==> src/rtl/ps2_rx.sv <==
// PS/2 device-to-host receiver: synchronizes and deglitches the line clock, deframes 11-bit frames.
// Optional macro PS2_RX_PARITY_CHECK_EN drops bytes with bad odd parity and strobes parity_err_o.
module ps2_rx #(
  parameter int unsigned SYNC_STAGES    = 2,
  parameter int unsigned FILTER_LEN     = 8,
  parameter int unsigned TIMEOUT_CYCLES = 5000
) (
  input  logic       ps2_clk,
  input  logic       rst_n,
  input  logic       ps2_line_clk_i,
  input  logic       ps2_line_data_i,
  output logic [7:0] ps2_key_data_o,
  output logic       ps2_key_data_en_o,
  output logic       frame_err_o,
  output logic       parity_err_o
);

  localparam int unsigned FiltW = $clog2(FILTER_LEN + 1);
  localparam int unsigned TmoW  = $clog2(TIMEOUT_CYCLES + 1);

  typedef enum logic [1:0] {StIdle, StData, StParity, StStop} state_e;

  logic [SYNC_STAGES-1:0] clk_sync_q, clk_sync_d, data_sync_q, data_sync_d;
  logic                   line_clk_s, line_data_s;
  logic                   filt_q, filt_d;
  logic [FiltW-1:0]       filt_cnt_q, filt_cnt_d;
  logic                   sample_evt;

  state_e                 state_q, state_d;
  logic [2:0]             bit_cnt_q, bit_cnt_d;
  logic [7:0]             shift_q, shift_d;
  logic                   parity_q, parity_d;
  logic [TmoW-1:0]        tmo_q, tmo_d;
  logic [7:0]             key_q, key_d;
  logic                   en_q, en_d;
  logic                   ferr_q, ferr_d;
`ifdef PS2_RX_PARITY_CHECK_EN
  logic                   perr_q, perr_d;
  logic                   parity_ok;
`endif

  always_comb begin
    clk_sync_d     = clk_sync_q << 1;
    clk_sync_d[0]  = ps2_line_clk_i;
    data_sync_d    = data_sync_q << 1;
    data_sync_d[0] = ps2_line_data_i;
  end

  assign line_clk_s  = clk_sync_q[SYNC_STAGES-1];
  assign line_data_s = data_sync_q[SYNC_STAGES-1];

  // Filter flips on the FILTER_LEN-th consecutive differing sample.
  always_comb begin
    filt_d     = filt_q;
    filt_cnt_d = '0;
    if (line_clk_s != filt_q) begin
      if (filt_cnt_q == FiltW'(FILTER_LEN - 1)) begin
        filt_d = line_clk_s;
      end else begin
        filt_cnt_d = filt_cnt_q + 1'b1;
      end
    end
  end

  assign sample_evt = filt_q & ~filt_d;

`ifdef PS2_RX_PARITY_CHECK_EN
  assign parity_ok = ^{shift_q, parity_q};
`endif

  always_comb begin
    state_d   = state_q;
    bit_cnt_d = bit_cnt_q;
    shift_d   = shift_q;
    parity_d  = parity_q;
    tmo_d     = '0;
    key_d     = key_q;
    en_d      = 1'b0;
    ferr_d    = 1'b0;
`ifdef PS2_RX_PARITY_CHECK_EN
    perr_d    = 1'b0;
`endif
    if (state_q != StIdle && !sample_evt) begin
      tmo_d = tmo_q + 1'b1;
    end
    unique case (state_q)
      StIdle: begin
        if (sample_evt && !line_data_s) begin
          state_d   = StData;
          bit_cnt_d = '0;
        end
      end
      StData: begin
        if (sample_evt) begin
          shift_d   = {line_data_s, shift_q[7:1]};
          bit_cnt_d = bit_cnt_q + 1'b1;
          if (bit_cnt_q == 3'd7) begin
            state_d = StParity;
          end
        end
      end
      StParity: begin
        if (sample_evt) begin
          parity_d = line_data_s;
          state_d  = StStop;
        end
      end
      StStop: begin
        if (sample_evt) begin
          state_d = StIdle;
          if (!line_data_s) begin
            ferr_d = 1'b1;
          end else begin
`ifdef PS2_RX_PARITY_CHECK_EN
            if (!parity_ok) begin
              perr_d = 1'b1;
            end else begin
              key_d = shift_q;
              en_d  = 1'b1;
            end
`else
            key_d = shift_q;
            en_d  = 1'b1;
`endif
          end
        end
      end
      default: state_d = StIdle;
    endcase
    // Line clock stalled mid-frame: abandon the partial byte.
    if (state_q != StIdle && !sample_evt && tmo_q == TmoW'(TIMEOUT_CYCLES - 1)) begin
      state_d   = StIdle;
      bit_cnt_d = '0;
      shift_d   = '0;
      tmo_d     = '0;
      ferr_d    = 1'b1;
    end
  end

  always_ff @(posedge ps2_clk or negedge rst_n) begin
    if (!rst_n) begin
      clk_sync_q  <= '1;
      data_sync_q <= '1;
      filt_q      <= 1'b1;
      filt_cnt_q  <= '0;
      state_q     <= StIdle;
      bit_cnt_q   <= '0;
      shift_q     <= '0;
      parity_q    <= 1'b0;
      tmo_q       <= '0;
      key_q       <= 8'h00;
      en_q        <= 1'b0;
      ferr_q      <= 1'b0;
`ifdef PS2_RX_PARITY_CHECK_EN
      perr_q      <= 1'b0;
`endif
    end else begin
      clk_sync_q  <= clk_sync_d;
      data_sync_q <= data_sync_d;
      filt_q      <= filt_d;
      filt_cnt_q  <= filt_cnt_d;
      state_q     <= state_d;
      bit_cnt_q   <= bit_cnt_d;
      shift_q     <= shift_d;
      parity_q    <= parity_d;
      tmo_q       <= tmo_d;
      key_q       <= key_d;
      en_q        <= en_d;
      ferr_q      <= ferr_d;
`ifdef PS2_RX_PARITY_CHECK_EN
      perr_q      <= perr_d;
`endif
    end
  end

  assign ps2_key_data_o    = key_q;
  assign ps2_key_data_en_o = en_q;
  assign frame_err_o       = ferr_q;
`ifdef PS2_RX_PARITY_CHECK_EN
  assign parity_err_o      = perr_q;
`else
  assign parity_err_o      = 1'b0;
`endif

endmodule

==> config.mk <==
export PLATFORM = asap7
export DESIGN_NAME = ps2_rx
export DESIGN_NICKNAME = d
export VERILOG_FILES = /design/src/rtl/ps2_rx.sv
export SDC_FILE = /design/constraint.sdc
export NUM_CORES = 1
export LEC_CHECK = 0
export BUFFER_PORTS_ARGS = -buffer_cell BUFx2_ASAP7_75t_R
export CORE_ASPECT_RATIO = 1.75
export CORE_MARGIN = 2.5
export CORE_UTILIZATION = 51
export CORNER = TC
export CTS_BUF_LIST = BUFx4_ASAP7_75t_R
export CTS_CLUSTER_SIZE = 28
export DETAILED_ROUTE_END_ITERATION = 8
export PLACE_DENSITY = 0.82
export SLEW_MARGIN = 20
export SYNTH_ARGS = -nofsm -noshare
export SYNTH_HDL_FRONTEND = slang
export SYNTH_SLANG_ARGS = --single-unit
==> constraint.sdc <==
# times in ps, capacitances in fF
create_clock -name ps2_clk -period 315 [get_ports ps2_clk]
set_input_delay 63 -clock ps2_clk [delete_from_list [all_inputs] [get_ports ps2_clk]]
set_output_delay 63 -clock ps2_clk [all_outputs]
set_load 0.5 [all_outputs]
==> qor.txt, run 1 <==
Tot GR Track Use: 4.130%
Setup violations, final: 0
Status: complete, no violations
Fin nets: 292
Kind of critical path: reg -> reg
Most frequent cell after synthesis: DFFASRHQNx1
Sw frac: 32.32%
Antenna viol nets, final: 0
Post-route minimum period: 298.6 ps
Nature of the critical path endpoint: flop
Hold_sp: ps2_line_data_i
Detailed Route WL: 551 microns
Hold_buf cts: 0
Worst path top cell family by delay: simple AND/OR/NAND/NOR gates
Peak Freq: 3349 MHz
RSZ-0062 raised after global routing: false
Worst EP arrival: 338 ps
Clk root buf: BUFx4
Worst setup margin: 16.36 ps
Combinational fraction of design power: 17.1%
Diodes inserted: 0
Post-CTS setup buffer count: 0
Finished Layout Cells: 362
Worst-path fanout max: 13
# IOs: 15
Die ar.: 168.7 sq um
Placed cell count: 355
DR vias/cell: 5.602
Clock latency on the worst-skew pair: 58 ps
R2R setup slack: 16 ps
Post-synth ARST share: 100.0%
Hold crit path type: in -> reg
Starting DRT DRC Count: 41
Area after DPL: 37.72 sq um
Dpl ws: 14.71 ps
Cell Area, Synth: 31.57 sq um
Core ar.: 58.80 sq um
Die X: 10.95 microns
Post-synth top cells: 45 x DFFASRHQNx1, 37 x INVx1, 16 x AND3x1
P_leak: 27.74 nW
Syn Inst Count: 211
CP Buf/Inv Count: 0
Max clock buf depth: 2
R2r startpoint: filt_cnt_q[2]$_DFF_PN0_
Register area share after synthesis: 54.04%
CTS tree: built
Drt first pass iters: 4
Height of the chip: 15.41 microns
#FFs+latches synth: 45
Final Max Slew Viols: 0
Ratio of cells with drive above 1 in the final layout: 27.08%
HPWL after detailed placement: 432.4 microns
Placement row count: 37
PortBufs: 13
Crit-path cells: OR3x1 > OR4x1 > OR4x1 > AND2x2 > AOI21x1
Final Cell Area: 38.39 sq um
Routability cong.: 0.4914
Total power: 0.2388 mW
Global route overflow: 0
Sw Pwr: 0.07717 mW
Vias in the first global route: 1,991
Maximum VDD drop: 0.004088 V
Actual slew at the worst max-slew pin: 122.9 ps
Reg-to-reg endpoint: ps2_key_data_o[7]$_DFFE_PN0P_
Clock Power Share: 36.3%
Fill count: 312
First-pass GRT wire length: 911 microns
CP Launch Type: flop
Drt wl/cell: 1.522 microns
Reg2reg path depth: 5
Multi-input logic area: 12.36 sq um
Mapped Avg Cell Area: 0.1496 sq um
Register cell area after layout: 17.06 sq um
Post-cts resize count: 0
Total vias in the final route: 2,028
WHS: 4.742 ps
Req. time, crit path: 355 ps
Layout area overhead: 21.62%
Ys flop type: DFFASRHQNx1
CP max stage cell: OR4x1
Post-Route Skew: 4.221 ps
Final Hold Viols: 0
Setup TNS: 0 ps
CP peak stage delay: 76 ps
Largest cells by area after synthesis: DFFASRHQNx1 54%, INVx1 5.1%, AND3x1 4.4%, AND2x2 4.2%, NAND2x1 4.2%
CTS Sinks: 45
Largest area contributor in the netlist: DFFASRHQNx1
DRC viols: 0
Power Density: 6219 nW/um^2
Synth top area share: 54.04%
Fin crit share: 94.81%
Post-synthesis cell type count: 28
Max Cap Viol: 0
Int Pwr: 0.1616 mW
CP dominant cell by count: OR4x1
Clk slew on worst S/H paths: 24 ps
Relative slew slack: 61.59%
Hold path cells: 1
Inserted Clock Buffers: 5
H-tree Lvls: 2
Hold endpoint: data_sync_q[0]$_DFF_PN1_
Final Util: 65.29%
Yosys warning count: 1
Initial Util: 53.68%
Flop pwr share: 46.6%
Largest net degree at the start of global routing: 26
power groups by stage:
stage          sequential [mW]  combinational, mW  clock (mW)
5_1_grt                  0.112             0.0428      0.0928
4_1_cts                  0.111             0.0405      0.0888
6_report                 0.111             0.0408      0.0867
2_1_floorplan            0.118             0.0239           0
3_5_place_dp             0.115             0.0404           0
3_3_place_gp             0.114             0.0399           0
worst max path at each step:
stage	startpoint	to	slack, ps	depth (start not counted)
6_report	filt_cnt_q[2]$_DFF_PN0_	ps2_key_data_o[7]$_DFFE_PN0P_	16	5
5_1_grt	filt_cnt_q[2]$_DFF_PN0_	ps2_key_data_o[6]$_DFFE_PN0P_	6	5
4_1_cts	filt_cnt_q[2]$_DFF_PN0_	ps2_key_data_o[7]$_DFFE_PN0P_	16	5
3_5_place_dp	filt_cnt_q[2]$_DFF_PN0_	ps2_key_data_o[7]$_DFFE_PN0P_	15	5
3_3_place_gp	filt_cnt_q[1]$_DFF_PN0_	ps2_key_data_en_o$_DFF_PN0_	23	5
2_1_floorplan	filt_cnt_q[0]$_DFF_PN0_	ps2_key_data_o[0]$_DFFE_PN0P_	7	6
area by class of cell:
cell class / count / area share, %
Tap cell: 74 / 5.621
Inverter: 38 / 4.406
Multi-Input combinational cell: 122 / 32.21
Tie cell: 46 / 5.241
Sequential cell: 45 / 44.44
Timing Repair Buffer: 30 / 6.343
Clock buffer: 6 / 1.595
Clock inverter: 1 / 0.1519
cells by family after synthesis:
| family | synth area share (%) |
|---|---|
| simple gates | 23.56 |
| buf+inv | 6.513 |
| xor+xnor | 3.095 |
| other cells | 0.2771 |
| compound gates | 12.52 |
| flops | 54.04 |
sequential cells by signal (all words and copies together), names as in the netlist:
name / count
state_q: 2
clk_sync_q: 2
frame_err_o: 1
data_sync_q: 2
filt_cnt_q: 4
ps2_key_data_en_o: 1
shift_q: 8
bit_cnt_q: 3
tmo_q: 13
ps2_key_data_o: 8
filt_q: 1
placed cells by master (no fill, tap or decap):
master,n
AND4x1,3
AND3x1,16
INVx2,1
NOR2x1,3
DFFASRHQNx1,45
OA21x2,5
OR5x1,5
AO32x1,1
BUFx2,13
BUFx4,6
AOI21x1,4
NOR3x1,3
AOI211x1,1
AND5x1,2
AO21x1,12
XOR2x2,3
TIELOx1,1
OA211x2,10
OR2x2,5
OR4x1,4
INVx1,37
TIEHIx1,45
NAND2x1,15
OR3x1,8
OAI21x1,4
INVx3,1
XNOR2x1,1
AND2x2,15
XNOR2x2,2
BUFx3,17
metal layers:
layer  global-route usage, %  wire, microns
M7                         0              0
M6                         0              0
M5                     1.637             16
M4                     1.172             39
M3                     9.536            319
M2                     7.477            176
Note: power is estimated with default switching activity, not from simulation.
==> run 2, diff against run 1 <==
==> constraint.sdc (replaced) <==
# times in ps, capacitances in fF
create_clock -name ps2_clk -period 244 [get_ports ps2_clk]
set_input_delay 48.8 -clock ps2_clk [delete_from_list [all_inputs] [get_ports ps2_clk]]
set_output_delay 48.8 -clock ps2_clk [all_outputs]
set_load 0.5 [all_outputs]
==> run 2 against run 1 <==
Compared with the run above: the run now ends with negative setup slack unresolved; clock skew fell by 0.23 ps; wire length rose by 6.4%; clock-buffer cell count fell by 1; core utilization rose by 9.1 points; cell count rose by 12%; combinational power rose by 64%.
==> qor.txt, run 2 (same netlist as run 1, synthesis figures left out) <==
Status: finished, violations left
Failing checks: negative setup slack
Hold crit path type: in -> reg
Reg with most FFs: tmo_q
Hold endpoint: data_sync_q[0]$_DFF_PN1_
Diodes inserted: 0
Post-route minimum period: 275.2 ps
Vias in the first global route: 2,221
Hold_sp: ps2_line_data_i
P_leak: 39.25 nW
Total vias in the final route: 2,179
PortBufs: 13
Clk slew on worst S/H paths: 24 ps
R2R setup slack: -31 ps
DR vias/cell: 5.380
Worst setup margin: -31.21 ps
Clk root buf: BUFx4
First-pass GRT wire length: 956 microns
Starting DRT DRC Count: 41
Peak Freq: 3634 MHz
Nature of the critical path endpoint: flop
Detailed Route WL: 586 microns
Final Cell Area: 43.73 sq um
Setup violations, final: 30
Layout area overhead: 38.52%
Worst EP arrival: 314 ps
Power Density: 7092 nW/um^2
Post-Route Skew: 3.987 ps
Fin nets: 336
Maximum VDD drop: 0.004687 V
CTS tree: built
Multi-input logic area: 13.59 sq um
Global route overflow: 0
CP Launch Type: flop
Register cell area after layout: 17.06 sq um
Fin crit share: 112.8%
Inserted Clock Buffers: 5
Die ar.: 168.7 sq um
Worst-path fanout max: 7
Ratio of cells with drive above 1 in the final layout: 40.18%
Relative slew slack: 59.11%
H-tree Lvls: 2
Core ar.: 58.80 sq um
Max FFs per register: 13
Height of the chip: 15.41 microns
Final Util: 74.36%
Die X: 10.95 microns
Max Cap Viol: 0
Routability cong.: 0.5136
Antenna viol nets, final: 0
Initial Util: 53.68%
Drt wl/cell: 1.447 microns
Commonest non-fill, non-tap cell in the layout: BUFx3
Drt first pass iters: 3
Max clock buf depth: 2
# IOs: 15
Req. time, crit path: 283 ps
CTS Sinks: 45
RSZ-0062 raised after global routing: true
DRC viols: 0
Fill count: 291
Final Max Slew Viols: 0
Final Hold Viols: 0
HPWL after detailed placement: 452.2 microns
Kind of critical path: reg -> reg
Reg-to-reg endpoint: ps2_key_data_o[4]$_DFFE_PN0P_
Commonest cells after routing, fill and taps aside: 51 x BUFx3, 45 x DFFASRHQNx1, 45 x TIEHIx1
Tot GR Track Use: 4.257%
Area after DPL: 39.92 sq um
Hold path cells: 2
Actual slew at the worst max-slew pin: 130.9 ps
Reg2reg path depth: 6
R2r startpoint: filt_cnt_q[0]$_DFF_PN0_
WHS: 7.270 ps
Largest net degree at the start of global routing: 30
Clock latency on the worst-skew pair: 57 ps
Placement row count: 37
## run 2: per-layer routing
layer / routed length (microns) / global-route usage (%) / vias up
M7: 0 / 0 / -
M6: 0 / 0 / 0
M5: 10 / 1.169 / 0
M4: 27 / 1.125 / 13
M3: 358 / 10.56 / 74
M2: 189 / 7.359 / 1201
M1: - / - / 891
## run 2: worst max path at each step
stage,startpoint,end,slack (ps)
2_1_floorplan,filt_cnt_q[0]$_DFF_PN0_,ps2_key_data_o[0]$_DFFE_PN0P_,-56
3_3_place_gp,tmo_q[0]$_DFF_PN0_,shift_q[1]$_DFFE_PN0P_,-29
3_5_place_dp,tmo_q[0]$_DFF_PN0_,shift_q[2]$_DFFE_PN0P_,-32
4_1_cts,tmo_q[1]$_DFF_PN0_,shift_q[2]$_DFFE_PN0P_,-33
5_1_grt,filt_cnt_q[0]$_DFF_PN0_,ps2_key_data_o[4]$_DFFE_PN0P_,-36
6_report,filt_cnt_q[0]$_DFF_PN0_,ps2_key_data_o[4]$_DFFE_PN0P_,-31
## run 2: where the power goes
group | internal, mW | switching [mW] | total (mW)
clock | 0.0384 | 0.0612 | 0.0997
combinational | 0.0357 | 0.0312 | 0.0670
sequential | 0.138 | 0.00531 | 0.143
total | 0.212 | 0.0978 | 0.310
## run 2: metrics by stage
step | setup TNS [ps] | power, mW | cells | setup slack (ps)
2_1_floorplan | -915.8 | 0.1837 | 255 | -55.50
3_3_place_gp | -523.9 | 0.2077 | 378 | -28.58
3_5_place_dp | -601.1 | 0.2088 | 378 | -31.82
4_1_cts | -615.2 | 0.3089 | 397 | -32.52
5_1_grt | -741.8 | 0.3228 | 405 | -36.08
6_report | -569.1 | 0.3101 | 405 | -31.21
## run 2: cell type report
| cell class | instances | share of cell area [%] |
|---|---|---|
| Multi-Input combinational cell | 122 | 31.08 |
| Tie cell | 46 | 4.602 |
| Timing Repair Buffer | 74 | 15.14 |
| Sequential cell | 45 | 39.01 |
| Inverter | 38 | 3.935 |
| Clock inverter | 1 | 0.1334 |
| Clock buffer | 5 | 1.167 |
| Tap cell | 74 | 4.935 |
## run 2: critical path, cell delays in order (launching register included)
cell	delay, ps
DFFASRHQNx1	63
OR3x1	42
OR4x1	43
OR4x1	44
BUFx6f	29
NAND2x2	14
OA21x2	22
## run 2: what timing repair did
action | in CTS | in global routing
hold buffers | 2 | 0
hold endpoints to repair | 2 | 0
cloned | 1 | 1
setup endpoints to repair | 33 | 34
gates resized for setup | 18 | 7
pin swaps | 27 | 18
setup buffers | 10 | 8
